--- config.mk ---
export PLATFORM = asap7
export DESIGN_NAME = edp_muldiv_seq
export DESIGN_NICKNAME = d
export VERILOG_FILES = /design/src/rtl/edp_muldiv_seq.sv
export SDC_FILE = /design/constraint.sdc
export NUM_CORES = 1
export LEC_CHECK = 0
export ABC_AREA = 1
export BUFFER_PORTS_ARGS = -buffer_cell BUFx2_ASAP7_75t_R
export CAP_MARGIN = 20
export CORE_MARGIN = 2
export CORE_UTILIZATION = 45
export CORNER = WC
export CTS_BUF_LIST = BUFx4_ASAP7_75t_R
export DETAILED_ROUTE_END_ITERATION = 10
export GPL_TIMING_DRIVEN = 1
export HOLD_SLACK_MARGIN = 5.0
export MAX_ROUTING_LAYER = M5
export PLACE_DENSITY = 0.83
export SYNTH_ARGS = -nofsm -noshare
export SYNTH_HDL_FRONTEND = slang
export SYNTH_SLANG_ARGS = --single-unit
--- constraint.sdc ---
# times in ps, capacitances in fF
create_clock -name eboxClk -period 570 [get_ports eboxClk]
set_input_delay 114 -clock eboxClk [delete_from_list [all_inputs] [get_ports eboxClk]]
set_output_delay 114 -clock eboxClk [all_outputs]
set_load 1 [all_outputs]
--- src/rtl/edp_muldiv_seq.sv ---
// Multiply/divide step sequencer for the EBOX data path: owns AD/ADB/AR/ARX/MQ controls while busy.
// Optional macro EDP_DIVCHK_EN enables the first-step divide overflow check (divOvf).
module edp_muldiv_seq #(
    parameter int STEPW = 6
) (
    input  logic             eboxClk,
    input  logic             eboxReset_n,
    input  logic             start,
    input  logic             opDiv,
    input  logic [STEPW-1:0] stepCount,
    input  logic             abort,
    input  logic             mq35,
    input  logic             adSign,
    output logic             busy,
    output logic             done,
    output logic             divOvf,
    output logic [STEPW-1:0] stepsDone,
    output logic [6:0]       ctlAD,
    output logic [1:0]       ctlADB,
    output logic [2:0]       ctlArSel,
    output logic             ctlArLoad,
    output logic             ctlArxLoad,
    output logic [1:0]       ctlMqSel,
    output logic [1:0]       ctlMqmSel,
    output logic             ctlMqmEn,
    output logic             ctlADlong
);

    typedef enum logic [1:0] {IDLE, STEP, FIXUP, DONE} state_t;

    localparam logic [6:0]       AD_A     = 7'o37;
    localparam logic [6:0]       AD_AMB   = 7'o51;
    localparam logic [6:0]       AD_APB   = 7'o06;
    localparam logic [STEPW-1:0] STEP_ONE = {{(STEPW-1){1'b0}}, 1'b1};

    state_t           state, state_nxt;
    logic             op_div, prev, qbit, first;
    logic [STEPW-1:0] step_cnt, steps_done, steps_inc;
    logic             last_step, ovf_hit;

    assign steps_inc = steps_done + STEP_ONE;
    assign last_step = (steps_inc == step_cnt);
    assign stepsDone = steps_done;

`ifdef EDP_DIVCHK_EN
    // No borrow on the first trial subtract means the quotient cannot fit.
    assign ovf_hit = op_div & first & ~adSign;
`else
    assign ovf_hit = 1'b0;
`endif

    always_ff @(posedge eboxClk or negedge eboxReset_n) begin
        if (!eboxReset_n) begin
            state <= IDLE;
        end else begin
            state <= state_nxt;
        end
    end

    always_comb begin
        state_nxt  = state;
        busy       = 1'b0;
        done       = 1'b0;
        ctlAD      = AD_A;
        ctlADB     = 2'b10;
        ctlArSel   = 3'b010;
        ctlArLoad  = 1'b0;
        ctlArxLoad = 1'b0;
        ctlMqSel   = 2'b11;
        ctlMqmSel  = 2'b00;
        ctlMqmEn   = 1'b0;
        ctlADlong  = 1'b0;
        case (state)
            IDLE: begin
                if (start) state_nxt = (stepCount == '0) ? DONE : STEP;
            end
            STEP: begin
                busy      = 1'b1;
                ctlArLoad = 1'b1;
                ctlMqmEn  = 1'b1;
                ctlADlong = 1'b1;
                if (op_div) begin
                    ctlAD     = (first | qbit) ? AD_AMB : AD_APB;
                    ctlMqSel  = 2'b01;
                    ctlMqmSel = 2'b01;
                    if (ovf_hit)        state_nxt = DONE;
                    else if (last_step) state_nxt = FIXUP;
                end else begin
                    case ({mq35, prev})
                        2'b10:   ctlAD = AD_AMB;
                        2'b01:   ctlAD = AD_APB;
                        default: ctlAD = AD_A;
                    endcase
                    ctlArxLoad = 1'b1;
                    ctlMqSel   = 2'b10;
                    ctlMqmSel  = 2'b10;
                    if (last_step) state_nxt = DONE;
                end
            end
            FIXUP: begin
                busy = 1'b1;
                // A final negative partial remainder is restored by adding the divisor back.
                if (!qbit) begin
                    ctlAD     = AD_APB;
                    ctlArLoad = 1'b1;
                end
                state_nxt = DONE;
            end
            DONE: begin
                busy      = 1'b1;
                done      = 1'b1;
                state_nxt = IDLE;
            end
            default: state_nxt = IDLE;
        endcase
        if (state != IDLE && abort) begin
            state_nxt = IDLE;
            done      = 1'b0;
        end
    end

    always_ff @(posedge eboxClk or negedge eboxReset_n) begin
        if (!eboxReset_n) begin
            op_div     <= 1'b0;
            step_cnt   <= '0;
            steps_done <= '0;
            prev       <= 1'b0;
            qbit       <= 1'b0;
            first      <= 1'b0;
        end else if (state == IDLE) begin
            if (start) begin
                op_div     <= opDiv;
                step_cnt   <= stepCount;
                steps_done <= '0;
                prev       <= 1'b0;
                qbit       <= 1'b0;
                first      <= 1'b1;
            end
        end else if (state == STEP && !abort) begin
            if (steps_done != step_cnt) steps_done <= steps_inc;
            if (op_div) begin
                qbit  <= ~adSign;
                first <= 1'b0;
            end else begin
                prev <= mq35;
            end
        end
    end

`ifdef EDP_DIVCHK_EN
    logic div_ovf;
    always_ff @(posedge eboxClk or negedge eboxReset_n) begin
        if (!eboxReset_n) begin
            div_ovf <= 1'b0;
        end else if (state == IDLE) begin
            if (start) div_ovf <= 1'b0;
        end else if (abort) begin
            div_ovf <= 1'b0;
        end else if (state == STEP && ovf_hit) begin
            div_ovf <= 1'b1;
        end
    end
    assign divOvf = div_ovf;
`else
    assign divOvf = 1'b0;
`endif

endmodule

--- asap7_excerpts/config.mk ---
# From asap7/config.mk (excerpt)
# The design's config.mk overrides what is set with ?=.
export DONT_USE_CELLS          = *x1p*_ASAP7* *xp*_ASAP7*
export DONT_USE_CELLS          += SDF* ICG*
export PLACE_DENSITY ?= 0.60
export MIN_ROUTING_LAYER       ?= M2
export MIN_CLK_ROUTING_LAYER   ?= M4
export MAX_ROUTING_LAYER       ?= M7
--- asap7_excerpts/tech.lef ---
# From asap7/lef/asap7_tech_1x_201209.lef (excerpt)
LAYER M1
  TYPE ROUTING ;
  DIRECTION VERTICAL ;
  PITCH 0.036 ;
  WIDTH 0.018 ;
END M1
LAYER M2
  TYPE ROUTING ;
  DIRECTION HORIZONTAL ;
  WIDTH 0.018 ;
  PITCH 0.045 0.036 ;
END M2
LAYER M3
  TYPE ROUTING ;
  DIRECTION VERTICAL ;
  PITCH 0.036 ;
  WIDTH 0.018 ;
END M3
LAYER M4
  TYPE ROUTING ;
  DIRECTION HORIZONTAL ;
  PITCH 0.048 ;
  WIDTH 0.024 ;
END M4
LAYER M5
  TYPE ROUTING ;
  DIRECTION VERTICAL ;
  PITCH 0.048 ;
  WIDTH 0.024 ;
END M5
LAYER M6
  TYPE ROUTING ;
  DIRECTION HORIZONTAL ;
  PITCH 0.064 ;
  WIDTH 0.032 ;
END M6
LAYER M7
  TYPE ROUTING ;
  DIRECTION VERTICAL ;
  PITCH 0.064 ;
  WIDTH 0.032 ;
  TYPE ROUTING ;
  DIRECTION VERTICAL ;
END M7
# From asap7/lef/asap7sc7p5t_28_R_1x_220121a.lef (excerpt)
SITE asap7sc7p5t
  CLASS CORE ;
  SIZE 0.054 BY 0.270 ;
END asap7sc7p5t
--- asap7_excerpts/setRC.tcl ---
# From asap7/setRC.tcl (excerpt)
# Resistance in kohm and capacitance in fF, per um of wire. Final timing uses extracted values instead.
set_layer_rc -layer M2 -resistance 4.62311E-02 -capacitance 1.84542E-01
set_layer_rc -layer M3 -resistance 3.63251E-02 -capacitance 1.53955E-01
set_layer_rc -layer M4 -resistance 2.03083E-02 -capacitance 1.89434E-01
set_layer_rc -layer M5 -resistance 1.93005E-02 -capacitance 1.71593E-01
set_layer_rc -layer M6 -resistance 1.18619E-02 -capacitance 1.76146E-01
set_layer_rc -layer M7 -resistance 1.25311E-02 -capacitance 1.47030E-01
set_wire_rc -signal -resistance 3.23151E-02 -capacitance 1.73323E-01
set_wire_rc -clock -resistance 5.13971E-02 -capacitance 1.44549E-01
--- asap7_excerpts/cells.lib ---
/* Parts of the Liberty data used for synthesis and timing (excerpt, values as in the source). It
   holds, for a selection of cell families, the type with the most instances after synthesis of the
   first run. It also covers part of the worst setup path after layout of the first run. Some of
   that path's arcs have their delay table, with only the index points near the path's slews and
   loads. Where several tables fit an arc's edges, the slowest sets its delay; tables that set no
   delay on this path are left out. Further tables are examples, with their first few index points
   only. All files have the units and conditions of the first. Other cells, attributes and tables
   are omitted. */
/* asap7/lib/NLDM/asap7sc7p5t_AO_RVT_SS_nldm_211120.lib.gz */
library (asap7sc7p5t_AO_RVT_SS_nldm_211120) {
  delay_model : table_lookup;
  capacitive_load_unit (1,ff);
  leakage_power_unit : "1pW";
  time_unit : "1ps";
  voltage_unit : "1V";
  input_threshold_pct_fall : 50;
  input_threshold_pct_rise : 50;
  nom_temperature : 100;
  nom_voltage : 0.63;
  output_threshold_pct_fall : 50;
  output_threshold_pct_rise : 50;
  slew_lower_threshold_pct_fall : 10;
  slew_lower_threshold_pct_rise : 10;
  slew_upper_threshold_pct_fall : 90;
  slew_upper_threshold_pct_rise : 90;
  operating_conditions (PVT_0P63V_100C) {
    process : 1;
    temperature : 100;
    voltage : 0.63;
  }
  lu_table_template (delay_template_7x7_x1) {
    variable_1 : input_net_transition;
    variable_2 : total_output_net_capacitance;
  }
  power_lut_template (power_template_7x7_x1) {
    variable_1 : input_transition_time;
    variable_2 : total_output_net_capacitance;
  }
  cell (AO21x1_ASAP7_75t_R) {
    area : 0.08748;
    leakage_power () {
      value : 1595.57;
    }
    pin (Y) {
      direction : output;
      function : "(A1 * A2) + (B)";
      timing () {
        related_pin : "B";
        timing_sense : positive_unate;
        timing_type : combinational;
        when : "(!A1 * A2)";
        cell_fall (delay_template_7x7_x1) {
          index_1 ("10, 20, 40");
          index_2 ("1.44, 2.88");
          values ( \
            "37.1781, 45.1118", \
            "39.5338, 47.4676", \
            "44.2429, 52.202" \
          );
        }
      }
      internal_power () {
        related_pin : "B";
        when : "(!A1 * !A2)";
        rise_power (power_template_7x7_x1) {
          index_1 ("5, 10, 20");
          index_2 ("0.72, 1.44, 2.88");
          values ( \
            "0.0825674, 0.085276, 0.087346", \
            "0.0801757, 0.0829891, 0.0852547", \
            "0.0757783, 0.0782676, 0.0810863" \
          );
        }
      }
    }
    pin (A1) {
      direction : input;
      capacitance : 0.514506;
    }
    pin (A2) {
      direction : input;
      capacitance : 0.528252;
    }
    pin (B) {
      direction : input;
      capacitance : 0.529141;
    }
  }
}
/* asap7/lib/NLDM/asap7sc7p5t_INVBUF_RVT_SS_nldm_220122.lib.gz */
library (asap7sc7p5t_INVBUF_RVT_SS_nldm_211120) {
  lu_table_template (delay_template_7x7_x1) {
    variable_1 : input_net_transition;
    variable_2 : total_output_net_capacitance;
  }
  cell (BUFx2_ASAP7_75t_R) {
    area : 0.0729;
    leakage_power () {
      value : 1885.9;
    }
    pin (Y) {
      direction : output;
      function : "A";
      timing () {
        related_pin : "A";
        timing_sense : positive_unate;
        timing_type : combinational;
        cell_fall (delay_template_7x7_x1) {
          index_1 ("20, 40, 80");
          index_2 ("1.44, 2.88");
          values ( \
            "32.9584, 37.607", \
            "39.9892, 44.6455", \
            "51.0861, 56.051" \
          );
        }
      }
    }
    pin (A) {
      direction : input;
      capacitance : 0.5065;
    }
  }
  cell (INVx1_ASAP7_75t_R) {
    area : 0.04374;
    leakage_power () {
      value : 707.158;
    }
    pin (Y) {
      direction : output;
      function : "!A";
      timing () {
        related_pin : "A";
        timing_sense : negative_unate;
        timing_type : combinational;
        cell_fall (delay_template_7x7_x1) {
          index_1 ("80, 160");
          index_2 ("0.72, 1.44, 2.88");
          values ( \
            "24.2246, 32.2549, 44.0278", \
            "32.7812, 43.8698, 60.0924" \
          );
        }
      }
    }
    pin (A) {
      direction : input;
      capacitance : 0.578766;
    }
  }
}
/* asap7/lib/NLDM/asap7sc7p5t_SEQ_RVT_SS_nldm_220123.lib */
library (asap7sc7p5t_SEQ_RVT_SS_nldm_220123) {
  lu_table_template (delay_template_7x7) {
    variable_1 : input_net_transition;
    variable_2 : total_output_net_capacitance;
  }
  power_lut_template (passive_power_template_7x1) {
    variable_1 : input_transition_time;
  }
  cell (DFFASRHQNx1_ASAP7_75t_R) {
    area : 0.37908;
    leakage_power () {
      value : 4004.39;
    }
    pin (QN) {
      direction : output;
      function : "IQN";
      timing () {
        related_pin : "CLK";
        timing_sense : non_unate;
        timing_type : rising_edge;
        cell_rise (delay_template_7x7) {
          index_1 ("10, 20, 40");
          index_2 ("2.88, 5.76");
          values ( \
            "98.8772, 121.191", \
            "102.605, 124.919", \
            "109.524, 131.846" \
          );
        }
      }
    }
    pin (CLK) {
      direction : input;
      capacitance : 0.433982;
      internal_power () {
        when : "(!D * !RESETN * !SETN * !QN)";
        rise_power (passive_power_template_7x1) {
          index_1 ("5, 10");
          values ( \
            "0.212268, 0.210696" \
          );
        }
      }
    }
    pin (D) {
      direction : input;
      capacitance : 0.527811;
    }
    pin (RESETN) {
      direction : input;
      capacitance : 0.704025;
    }
    pin (SETN) {
      direction : input;
      capacitance : 1.02641;
    }
    ff (IQN,IQNN) {
      clear : "!SETN";
      clocked_on : "CLK";
      next_state : "!D";
      preset : "!RESETN";
    }
  }
}
/* asap7/lib/NLDM/asap7sc7p5t_SIMPLE_RVT_SS_nldm_211120.lib.gz */
library (asap7sc7p5t_SIMPLE_RVT_SS_nldm_211120) {
  lu_table_template (delay_template_7x7_x1) {
    variable_1 : input_net_transition;
    variable_2 : total_output_net_capacitance;
  }
  cell (NAND2x1_ASAP7_75t_R) {
    area : 0.08748;
    pin (Y) {
      direction : output;
      function : "(!A) + (!B)";
      timing () {
        related_pin : "A";
        timing_sense : negative_unate;
        timing_type : combinational;
        cell_rise (delay_template_7x7_x1) {
          index_1 ("40, 80");
          index_2 ("1.44, 2.88");
          values ( \
            "32.5429, 42.1174", \
            "44.0199, 56.3233" \
          );
        }
      }
      timing () {
        related_pin : "B";
        timing_sense : negative_unate;
        timing_type : combinational;
        cell_fall (delay_template_7x7_x1) {
          index_1 ("20, 40, 80");
          index_2 ("0.72, 1.44");
          values ( \
            "13.6523, 17.3212", \
            "17.6222, 22.6604", \
            "22.5577, 29.4689" \
          );
        }
      }
    }
    pin (A) {
      direction : input;
      capacitance : 0.924899;
    }
    pin (B) {
      direction : input;
      capacitance : 0.924444;
    }
  }
  cell (NOR2x1_ASAP7_75t_R) {
    area : 0.08748;
    leakage_power () {
      value : 1352.53;
    }
    pin (Y) {
      direction : output;
      function : "(!A * !B)";
    }
    pin (A) {
      direction : input;
      capacitance : 0.940205;
    }
    pin (B) {
      direction : input;
      capacitance : 0.955654;
    }
  }
  cell (OR3x1_ASAP7_75t_R) {
    area : 0.08748;
    pin (Y) {
      direction : output;
      function : "(A) + (B) + (C)";
      timing () {
        related_pin : "B";
        timing_sense : positive_unate;
        timing_type : combinational;
        cell_fall (delay_template_7x7_x1) {
          index_1 ("20, 40");
          index_2 ("0.72, 1.44");
          values ( \
            "45.6194, 51.1394", \
            "49.9718, 55.5064" \
          );
        }
      }
    }
    pin (A) {
      direction : input;
      capacitance : 0.549179;
    }
    pin (B) {
      direction : input;
      capacitance : 0.510903;
    }
    pin (C) {
      direction : input;
      capacitance : 0.511424;
    }
  }
}
# ---- Word-level counts from Yosys, hierarchy flattened
# Cells that the tools add are included.
dict set report word_totals {
  reg_bits 18
  input_bits 13
  word_cells 74
}
dict set report classes {
  addsub 1
  eq_ne 11
  reduce_logical 15
  bitwise 2
  mux 38
}
# cell count
set op_table {}
lappend op_table {{$mux 6} 6}
lappend op_table {{$pmux 6 s2} 2}
lappend op_table {{$mux 1} 18}
lappend op_table {{$mux 2} 9}
lappend op_table {{$reduce_and 3->1} 3}
lappend op_table {{$pmux 2 s4} 1}
lappend op_table {{$reduce_bool 2->1} 4}
lappend op_table {{$add 6x1->6 const B} 1}
lappend op_table {{$eq 2x2->1 const B} 3}
lappend op_table {{$eq 6x6->1} 1}
lappend op_table {{$logic_not 6->1} 1}
lappend op_table {{$ne 3x3->1 const B} 2}
lappend op_table {{$ne 6x6->1} 1}
lappend op_table {{$mux 5} 1}
lappend op_table {{$eq 2x1->1 const B} 2}
lappend op_table {{$reduce_and 2->1} 2}
lappend op_table {{$reduce_or 3->1} 1}
lappend op_table {{$logic_and 1x1->1} 2}
lappend op_table {{$logic_not 2->1} 1}
lappend op_table {{$ne 2x1->1 const B} 1}
lappend op_table {{$ne 2x2->1 const B} 1}
lappend op_table {{$pmux 1 s2} 1}
lappend op_table {{$logic_not 1->1} 1}
lappend op_table {{$not 1->1} 1}
lappend op_table {{$or 1x1->1} 1}

# ---- Logic depth before layout (Yosys ltp)
# Gate-level depths: netlist of the first run.
dict set report depth {
  ltp_word 6
  ltp_mapped 10
}

# ---- Least setup slack after synthesis of the first run
# No wires, ideal clock.
dict set report synth_timing {
  path_kind {register to output}
  from {reg state[0]}
  to {out ctlAD[2]}
  arrival_time_ps 341.9
  t_required_ps 456.0
  path_stages_with_launch 8
  n_path_buf 2
  setup_slack_ps 114.1
  cell_sequence {DFFASRHQNx1 -> INVx2 -> AND3x1 -> BUFx2 -> OA21x2 -> AO21x1 -> INVx1 -> BUFx2}
}
dict set report synth_between {
  elab_chain_cells 2
  elab_cells_between_ends 3
  classes_between {eq/ne (2); mux (1)}
}
# item line
set synth_lines {}
lappend synth_lines {{from (decl)} 36} ;# state_t state, state_nxt;
lappend synth_lines {{from (signal assigned)} 56} ;# state <= state_nxt;
lappend synth_lines {{$eq 2x2->1 or $eq 2x1->1 (tied branches)} 73} ;# case (state)
lappend synth_lines {{$pmux 6 s2 *} 73}
lappend synth_lines {{to (decl)} 18} ;# output logic [6:0] ctlAD,
# Mark *: on every way between the ends. The rest lies on a longest branch, timed or not.

# ---- Worst setup path after layout of the first run
dict set report layout_timing {
  from {reg state[1]}
  to {out ctlAD[3]}
}
# Same word-level chain as after synthesis.

# ---- The excerpt's cells in the synthesized netlist of the first run
# cell count total_area_um2
set synth_cell_usage {}
lappend synth_cell_usage {INVx1 21 0.919}
lappend synth_cell_usage {DFFASRHQNx1 18 6.823}
lappend synth_cell_usage {AO21x1 16 1.400}
lappend synth_cell_usage {NOR2x1 15 1.312}
lappend synth_cell_usage {BUFx2 14 1.021}
lappend synth_cell_usage {NAND2x1 11 0.962}
lappend synth_cell_usage {OR3x1 3 0.262}
lappend synth_cell_usage {{types not in the excerpt (25)} 55 6.736}
lappend synth_cell_usage {total 153 19.435}

# ---- Cell delays on the worst setup path of the routed design of the first run
# With extracted wires. A load is pins plus wire; the timer also models wire resistance, so a delay can differ from the table's value at that load.
dict set report layout_path_start {
  path_kind {register to output}
  launch_clk_at_ps 73.4
}
# cell pins edge_in_out wire_delay_in_ps input_slew_ps fanout load_fF arc_delay_ps out_arrival_ps
set layout_arcs {}
lappend layout_arcs {DFFASRHQNx1 {CLK -> QN} {rise -> rise} 0.0 32.5 6 4.87 122.1 195.5}
lappend layout_arcs {INVx1 {A -> Y} {rise -> fall} 0.4 92.5 3 2.71 45.0 240.9}
lappend layout_arcs {NAND2x1 {A -> Y} {fall -> rise} 0.1 49.4 2 2.08 39.7 280.7}
lappend layout_arcs {NAND2x1 {B -> Y} {rise -> fall} 0.2 46.7 2 1.24 22.3 303.1}
lappend layout_arcs {AO21x1 {B -> Y} {fall -> fall} 0.1 27.7 3 1.91 43.8 347.0}
lappend layout_arcs {OR3x1 {B -> Y} {fall -> fall} 0.2 27.9 2 1.27 51.4 398.6}
lappend layout_arcs {BUFx2 {A -> Y} {fall -> fall} 0.2 24.4 1 1.27 33.9 432.7}
dict set report layout_capture {
  arrival_time_ps 432.9
  t_required_ps 456.0
  setup_slack_ps 23.1
}

==> results.md, run 1 <==
* Synthesis-stage register bit count at 18
* Initial drt markers at 21
* Synth Warn # at 1
* Critical path class: reg2out
* Cell variety after synth at 32
* Largest net degree at the start of global routing at 19
* First-pass GRT wire length at 633 microns
* # IOs at 42
* Pre-antenna DRT Iters at 3
* Clock sink count at 18
* Synth area leaders: DFFASRHQNx1 (35%), AO21x1 (7.2%), NOR2x1 (6.8%)
* Number of vias per cell at 5.41
* Synth top cells by count: INVx1 (21), DFFASRHQNx1 (18), AO21x1 (16)
* Prevailing post-synth register cell: DFFASRHQNx1
* HPWL Detailed at 320 microns
* Global router's overall resource usage at 5.73%
* H-tree depth at 1
* Overall power at 0.000219 W
* Pre-CTS WS at 110 ps
* Chip width at 10.6 microns
* Clock Skews at 3.67 ps
* Post-cts resize count at 0
* Core region area at 40.2 sq um
* Vias in the first global route at 1331
* Most instantiated library cell after synthesis: INVx1
* Die Area at 112 sq um
* Worst-path clk slew at 33 ps
* Period Utilization, post-route at 95.9%
* Min Clock Period, post-route at 547 ps
* M4 Usage GRT at 1.70%
* Crit Path Max Fanout at 6
* CTS Buf Count at 3
* Drt wl/cell at 1.58 microns
* GR Layer Usage M3 at 8.73%
* Die Ht at 10.6 microns
* Crit end category: output port
* Outcome: finished clean
* Worst-margin pin slew at 139 ps
* Fillers at 221
* Fraction of registers with async set or reset after synthesis at 100%
* Maximum vdd drop at 2.37 mV
* Crit path arrival time at 433 ps
* Area leader, netlist: DFFASRHQNx1
* Sequential share of the synthesized area at 35.1%
* Syn avg cell area at 0.127 sq um
* Remaining DRCs at 0
* Final RePlAce weighted congestion at 0.554
* Post-CTS Setup Inserts at 0
* Layer with the highest usage: M2
* Mapped Cells at 153
* RSZ-0062 raised after global routing: no
* Detailed Route WL at 386 microns
* Final slew viol count at 0
* Post-Syn Area at 19.4 sq um
* Worst Slack Setup Final at 23.1 ps
* Share of the synthesized area in the top cell type at 35.1%
* Via count at 1320
* Clock Latency Late Sink at 74 ps
* Leakage power at 215 nW
* Worst min path class: in2async
* Port bufs at 34
* Final hold violations at 0
* Grt ovf at 0
* CTS Hold Bufs at 0
* Clock buffer depth at 2
* Max Cap Viol at 0
* GRT M2 Usage at 9.08%
* Crit path launch type: register
* Final nets at 212
* Max Clk Rate at 1.83 GHz
* Slew headroom at 56.4%
* Pwr Density at 9390 nW/um^2
* Ant diodes at 0
* CTS tree: done
* Clock root buffer: BUFx4
* Worst Path Required at 456 ps
* Starting Density at 48.3%
* P&R area growth vs syn at 19.7%
* DRT antenna net count at 0
* Final setup viols at 0
* Setup TNS at 0 ps
* Share of layout cells above drive strength 1 at 33.8%
* Placement Rows at 23
[routing by layer]
metal	part of all wire, %	wire length [microns]
M7	0	0
M6	0	0
M5	6.5	25
M4	8.8	34
M3	47	183
M2	37	143
[cell usage in the layout (no fill, tap or decap), types with 4 or more instances in the layout]
cell type / n
AND3x1: 5
INVx2: 4
OAI21x1: 4
OA21x2: 4
BUFx2: 35
NAND2x1: 11
INVx1: 21
AO21x1: 16
NOR2x1: 15
TIEHIx1: 20
TIELOx1: 5
DFFASRHQNx1: 18
XOR2x2: 8
[metrics by stage]
step / utilization [%] / instance area (sq um) / hold WS (ps) / instances
finish: 57.8 / 23.3 / 49.0 / 244
floorplan: - / 20.4 / 79.0 / 176
global route: 57.8 / 23.3 / 51.7 / 244
global placement: 56.9 / 22.9 / 83.3 / 240
detailed placement: 56.9 / 22.9 / 84.2 / 240
CTS: 57.8 / 23.3 / 52.2 / 244
[final timing paths]
path	start	to	slack (ps)	cells past startpoint
setup reg to reg	stepsDone[0]$_DFFE_PN0P_	state[1]$_DFFE_PN0P_	139	7
setup / recovery	state[1]$_DFFE_PN0P_	ctlAD[3]	23	6
hold reg to reg	qbit$_DFFE_PN0P_	qbit$_DFFE_PN0P_	84	1
min in group eboxClk	adSign	qbit$_DFFE_PN0P_	67	3
max in group asynchronous	eboxReset_n	step_cnt[1]$_DFFE_PN0P_	490	1
hold / removal	eboxReset_n	state[0]$_DFFE_PN0P_	49	1
[cells by family (layout without fill, tap and decap cells)]
| family | Yosys count | after routing | synth area share (%) |
|---|---|---|---|
| buffers and inverters | 44 | 66 | 14.4 |
| other | 2 | 25 | 0.450 |
| AOI/OAI and AO/OA | 31 | 31 | 16.8 |
| xor gates and xnor gates | 12 | 12 | 9.98 |
| DFF | 18 | 18 | 35.1 |
| and+or+nand+nor | 46 | 46 | 23.3 |
[registers in the layout, summed over array words and instances, names as in the netlist]
register and count:
step_cnt 6, stepsDone 6, state 2, first 1
op_div 1, prev 1, qbit 1
[layout make-up]
| class | instances | area [sq um] | share of cell area, % |
|---|---|---|---|
| Clock buffer | 3 | 0.306 | 1.32 |
| Clock inverter | 1 | 0.0583 | 0.251 |
| Inverter | 27 | 1.37 | 5.89 |
| Multi-Input combinational cell | 89 | 9.72 | 41.8 |
| Sequential cell | 18 | 6.82 | 29.3 |
| Tap cell | 46 | 1.34 | 5.76 |
| Tie cell | 25 | 1.09 | 4.70 |
| Timing Repair Buffer | 35 | 2.55 | 11.0 |
[worst max-delay path: stages (launching register included)]
cell and delay, ps:
DFFASRHQNx1 122, INVx1 45, NAND2x1 40, NAND2x1 22, AO21x1 44, OR3x1 51
BUFx2 34
[report_power, final]
| part | leakage [nW] | switching [W] | total [W] | internal, W |
|---|---|---|---|---|
| registers | 39.8 | 0.0000170 | 0.0000616 | 0.0000446 |
| logic | 169 | 0.0000696 | 0.000140 | 0.0000698 |
| clock network | 5.66 | 0.00000954 | 0.0000173 | 0.00000780 |
| total | 215 | 0.0000961 | 0.000219 | 0.000122 |
No activity file was read; power rests on OpenSTA's default activity.
==> run 2: changes to the inputs <==
- PLACE_DENSITY: 0.83 -> 0.71
==> results.md, run 2 (same netlist as run 1, synthesis figures left out) <==
* Placement Rows at 23 (unchanged)
* Clock buffer depth at 2 (unchanged)
* Die Ht at 10.6 microns (unchanged)
* Vias in the first global route at 1382 (+3.8%)
* CTS tree: done
* Largest net degree at the start of global routing at 19 (unchanged)
* Clock sink count at 18 (unchanged)
* RSZ-0062 raised after global routing: no
* CTS Buf Count at 3 (unchanged)
* Final RePlAce weighted congestion at 0.577 (+4.2%)
* Starting Density at 48.3% (unchanged)
* Drt wl/cell at 1.68 microns (+6.4%)
* Crit path launch type: register
* Share of layout cells above drive strength 1 at 33.5% (-0.34 points)
* Worst-margin pin slew at 141 ps (+1.43 ps)
* Final Util at 57.7% (-0.14 points)
* Setup TNS at 0 ps (unchanged)
* Core region area at 40.2 sq um (unchanged)
* H-tree depth at 1 (unchanged)
* RR Endpoint: state[1]$_DFFE_PN0P_
* CP Capture Point: ctlAD[3]
* Clock root buffer: BUFx4
* Number of vias per cell at 5.75 (+6.3%)
* Die Area at 112 sq um (unchanged)
* # IOs at 42 (unchanged)
* Worst-path clk slew at 31 ps (-2 ps)
* Crit Path Max Fanout at 6 (unchanged)
* R2R cell count at 7 (unchanged)
* Reg2Reg Setup Slack at 138 ps (about the same)
* WL M2 at 134 microns (-6.3%)
* Global router's overall resource usage at 5.91% (+0.18 points)
* M4 WL at 37 microns (+8.8%)
* Max Clk Rate at 1.84 GHz (+0.37%)
* Final setup viols at 0 (unchanged)
* DP Area at 22.9 sq um (unchanged)
* Min Clock Period, post-route at 545 ps (-2.04 ps)
* Final instance area at 23.2 sq um (-0.25%)
* Detailed Route WL at 409 microns (+6.0%)
* Clock Latency Late Sink at 73 ps (about the same)
* Leakage power at 214 nW (-0.33%)
* Initial drt markers at 14 (-33%)
* Chip width at 10.6 microns (unchanged)
* Period Utilization, post-route at 95.6% (-0.36 points)
* Post-cts resize count at 0 (unchanged)
* Outcome: finished clean
* Crit path launch: state[1]$_DFFE_PN0P_
* Port bufs at 34 (unchanged)
* Worst min path class: in2async
* Clock Skews at 3.68 ps (+0.0150 ps)
* Routed wl M3 at 203 microns (+11%)
* Final hold violations at 0 (unchanged)
* Crit path arrival time at 431 ps (-2 ps)
* Remaining DRCs at 0 (unchanged)
* Max Cap Viol at 0 (unchanged)
* Post-CTS Setup Inserts at 0 (unchanged)
* Ant diodes at 0 (unchanged)
* Final slew viol count at 0 (unchanged)
* Final nets at 212 (unchanged)
* Fillers at 234 (+5.9%)
* HPWL Detailed at 347 microns (+8.5%)
* Critical path class: reg2out
* Commonest non-fill, non-tap cell in the layout: BUFx2
* RR Startpoint: stepsDone[0]$_DFFE_PN0P_
* Grt ovf at 0 (unchanged)
* Pre-antenna DRT Iters at 2 (-1)
* CTS Hold Bufs at 0 (unchanged)
* Worst Path Required at 456 ps (about the same)
* Maximum vdd drop at 2.55 mV (+7.7%)
* DRT antenna net count at 0 (unchanged)
* Pwr Density at 9420 nW/um^2 (+0.28%)
* Crit end category: output port
* Via count at 1397 (+5.8%)
* First-pass GRT wire length at 644 microns (+1.7%)
* Commonest non-fill, non-tap cells in the layout: BUFx2 (35), INVx1 (21), TIEHIx1 (20)
* P&R area growth vs syn at 19.4%
* Slew headroom at 56.0% (-0.45 points)
## run 2: cell types whose count changed in the layout (fill, tap and decap cells not counted), sizes merged
cell / before / now
INV: 28 / 27
## run 2: layout make-up
type                            count  area [sq um]  share of cell area [%]
Multi-Input combinational cell     89          9.72                    41.9
Sequential cell                    18          6.82                    29.4
Timing Repair Buffer               35          2.55                    11.0
Inverter                           27          1.37                    5.90
Tap cell                           46          1.34                    5.78
Tie cell                           25          1.09                    4.71
Clock buffer                        3         0.306                    1.32
## run 2: critical path: stages (launching register included)
cell,delay [ps]
DFFASRHQNx1,123
INVx1,45
NAND2x1,40
NAND2x1,22
AO21x1,44
OR3x1,51
BUFx2,34
## run 2: routing by layer
layer,track usage (%),vias to the layer above,share of wire (%)
M1,-,525,-
M4,1.67,32,9.0
M2,8.58,748,33
M5,2.83,0,8.1
M7,-,-,0
M6,-,0,0
M3,9.12,92,50
## run 2: worst min path at each step
stage / from / endpoint / slack, ps / depth (start not counted)
after floorplan: qbit$_DFFE_PN0P_ / qbit$_DFFE_PN0P_ / 79 / 1
after global placement: qbit$_DFFE_PN0P_ / qbit$_DFFE_PN0P_ / 83 / 1
after detailed placement: qbit$_DFFE_PN0P_ / qbit$_DFFE_PN0P_ / 84 / 1
after CTS: eboxReset_n / stepsDone[0]$_DFFE_PN0P_ / 54 / 1
after global routing: eboxReset_n / stepsDone[0]$_DFFE_PN0P_ / 53 / 1
final: eboxReset_n / stepsDone[0]$_DFFE_PN0P_ / 51 / 1
## run 2: where the power goes
group / internal (W) / switching (W)
Clock: 0.00000746 / 0.00000872
Combinational: 0.0000698 / 0.0000705
Sequential: 0.0000446 / 0.0000172
## run 2: metrics by stage
| stage | hold slack [ps] | power (W) | worst slack, ps | std cells |
|---|---|---|---|---|
| 3_3_place_gp | 82.6 | 0.000202 | 119 | 240 |
| 5_1_grt | 53.0 | 0.000229 | 11.1 | 243 |
| 4_1_cts | 53.7 | 0.000220 | 25.8 | 243 |
| 2_1_floorplan | 79.0 | 0.000181 | 114 | 176 |
| 3_5_place_dp | 84.4 | 0.000204 | 109 | 240 |
| 6_report | 51.0 | 0.000219 | 25.2 | 243 |
==> run 3: changes to the inputs <==
- MAX_ROUTING_LAYER: M5 -> unset
- RECOVER_POWER: unset -> 100
==> results.md, run 3 (same netlist as run 1, synthesis figures left out) <==
* CTS Hold Bufs at 0 (unchanged)
* Final hold violations at 0 (unchanged)
* Period Utilization, post-route at 95.1% (-0.43 points)
* Crit path launch type: register
* Final Util at 57.2% (-0.43 points)
* Clock buffer depth at 2 (unchanged)
* CTS Buf Count at 3 (unchanged)
* Fillers at 248 (+6.0%)
* Multi-input gate area at 9.61 sq um (-1.2%)
* Post-cts resize count at 0 (unchanged)
* DRT antenna net count at 0 (unchanged)
* Worst Path Required at 456 ps (about the same)
* Setup TNS at 0 ps (unchanged)
* Initial drt markers at 25 (+11)
* Critical Path, Cell by Cell: INVx1 > NAND2x1 > NAND2x1 > AO21x1 > OR3x1 > BUFx2
* Int Power at 0.000121 W (-0.72%)
* Final nets at 212 (unchanged)
* Pwr Density at 9360 nW/um^2 (-0.60%)
* Grt ovf at 0 (unchanged)
* Worst-margin pin slew at 128 ps (-12.7 ps)
* Post-CTS Setup Inserts at 0 (unchanged)
* H-tree depth at 1 (unchanged)
* Slew headroom at 60.0% (+4.0 points)
* First-pass GRT wire length at 660 microns (+2.5%)
* Leakage power at 210 nW (-1.8%)
* Maximum vdd drop at 2.48 mV (-2.7%)
* Die Area at 112 sq um (unchanged)
* Pre-antenna DRT Iters at 3 (+1)
* Worst-path clk slew at 30 ps (about the same)
* HPWL Detailed at 345 microns (-0.43%)
* Fin Hold WS at 52.7 ps (+1.74 ps)
* Crit Path Max Fanout at 6 (unchanged)
* Most used cell, CP: NAND2x1
* Max Clk Rate at 1.84 GHz (+0.46%)
* Number of vias per cell at 5.66 (-1.5%)
* Crit end category: output port
* Die Ht at 10.6 microns (unchanged)
* Global router's overall resource usage at 4.60% (-1.3 points)
* Clock sink count at 18 (unchanged)
* Core region area at 40.2 sq um (unchanged)
* Share of layout cells above drive strength 1 at 31.5% (-2.0 points)
* P&R area growth vs syn at 18.5%
* Min Clock Period, post-route at 542 ps (-2.48 ps)
* Clock network fraction of design power at 7.5% (about the same)
* Clock Latency Late Sink at 72 ps (about the same)
* Commonest non-fill, non-tap cell in the layout: BUFx2
* Slowest stage delay, CP at 122 ps (about the same)
* Crit path arrival time at 428 ps (-2 ps)
* Flop pwr share at 28.3% (about the same)
* Final slew viol count at 0 (unchanged)
* Critical path class: reg2out
* Overall power at 0.000216 W (-1.4%)
* Sw Ratio at 43.8% (-0.36 points)
* Worst min path class: in2async
* Drt wl/cell at 1.67 microns (-0.73%)
* # IOs at 42 (unchanged)
* Final RePlAce weighted congestion at 0.518 (-10%)
* Ant diodes at 0 (unchanged)
* Starting Density at 48.3% (unchanged)
* Outcome: finished clean
* CTS tree: done
* Clock root buffer: BUFx4
* Pre-CTS WS at 110 ps (+0.673 ps)
* Placement Rows at 23 (unchanged)
* NetSw at 0.0000944 W (-2.1%)
* Clock Skews at 3.10 ps (-0.581 ps)
* Chip width at 10.6 microns (unchanged)
* Detailed Route WL at 406 microns (-0.73%)
* Via count at 1376 (-1.5%)
* Worst Slack Setup Final at 27.7 ps (+2.48 ps)
* Worst path slowest cell: DFFASRHQNx1
* Gate power share at 64.2% (about the same)
* Storage element area at 6.82 sq um (unchanged)
* Remaining DRCs at 0 (unchanged)
* Commonest non-fill, non-tap cells in the layout: BUFx2 (35), INVx1 (23), TIEHIx1 (20)
* Vias in the first global route at 1374 (-0.58%)
* Max Cap Viol at 0 (unchanged)
* RSZ-0062 raised after global routing: no
* Port bufs at 34 (unchanged)
* Largest net degree at the start of global routing at 19 (unchanged)
* Final setup viols at 0 (unchanged)
run 3: cell count changes in the layout (fill, tap and decap cells not counted):
| cell | previous run | this run |
|---|---|---|
| INVx1 | 21 | 23 |
| INVx2 | 3 | 2 |
| INVx4 | 1 | 0 |
| NAND2x1 | 11 | 12 |
| NAND2x2 | 2 | 1 |
| NOR2x1 | 15 | 16 |
| NOR2x2 | 1 | 0 |
run 3: layout make-up:
type,instances,share of cell area (%)
Clock buffer,3,1.33
Inverter,27,5.70
Multi-Input combinational cell,89,41.7
Sequential cell,18,29.6
Tap cell,46,5.82
Tie cell,25,4.75
Timing Repair Buffer,35,11.1
run 3: routing by layer:
| layer | vias up | wire length (microns) | GRT usage, % |
|---|---|---|---|
| M1 | 525 | - | - |
| M2 | 735 | 142 | 9.05 |
| M3 | 83 | 206 | 9.59 |
| M4 | 33 | 30 | 1.52 |
| M5 | 0 | 26 | 2.16 |
| M6 | 0 | 0 | 0 |
| M7 | - | 0 | 0 |
run 3: path summary, 6_finish.rpt:
path | endpoint | slack (ps) | startpoint | cells after the start
setup reg to reg | stepsDone[5]$_DFFE_PN0P_ | 83 | state[0]$_DFFE_PN0P_ | 8
hold reg to reg | qbit$_DFFE_PN0P_ | 85 | qbit$_DFFE_PN0P_ | 1
max in group asynchronous | op_div$_DFFE_PN0P_ | 485 | eboxReset_n | 1
setup / recovery | ctlAD[0] | 28 | state[1]$_DFFE_PN0P_ | 6
hold / removal | stepsDone[1]$_DFFE_PN0P_ | 53 | eboxReset_n | 1
min in group eboxClk | qbit$_DFFE_PN0P_ | 70 | adSign | 3
run 3: through the flow:
stage          instances  area (sq um)
2_1_floorplan        176          20.4
3_3_place_gp         240          22.9
3_5_place_dp         240          22.9
4_1_cts              243          23.2
5_1_grt              243          23.0
6_report             243          23.0
run 3: worst max-delay path: cells and delay by family (launching register included):
family | cells | cell delay [ps]
buf+inv | 2 | 78
flops | 1 | 122
compound gates | 1 | 44
simple gates | 3 | 112
run 3: power groups by stage:
stage,Clock [W],Sequential [W],Combinational [W]
global placement,0,0.0000621,0.000139
finish,0.0000161,0.0000611,0.000138
floorplan,0,0.0000567,0.000124
global route,0.0000175,0.0000622,0.000146
CTS,0.0000164,0.0000619,0.000142
detailed placement,0,0.0000625,0.000142
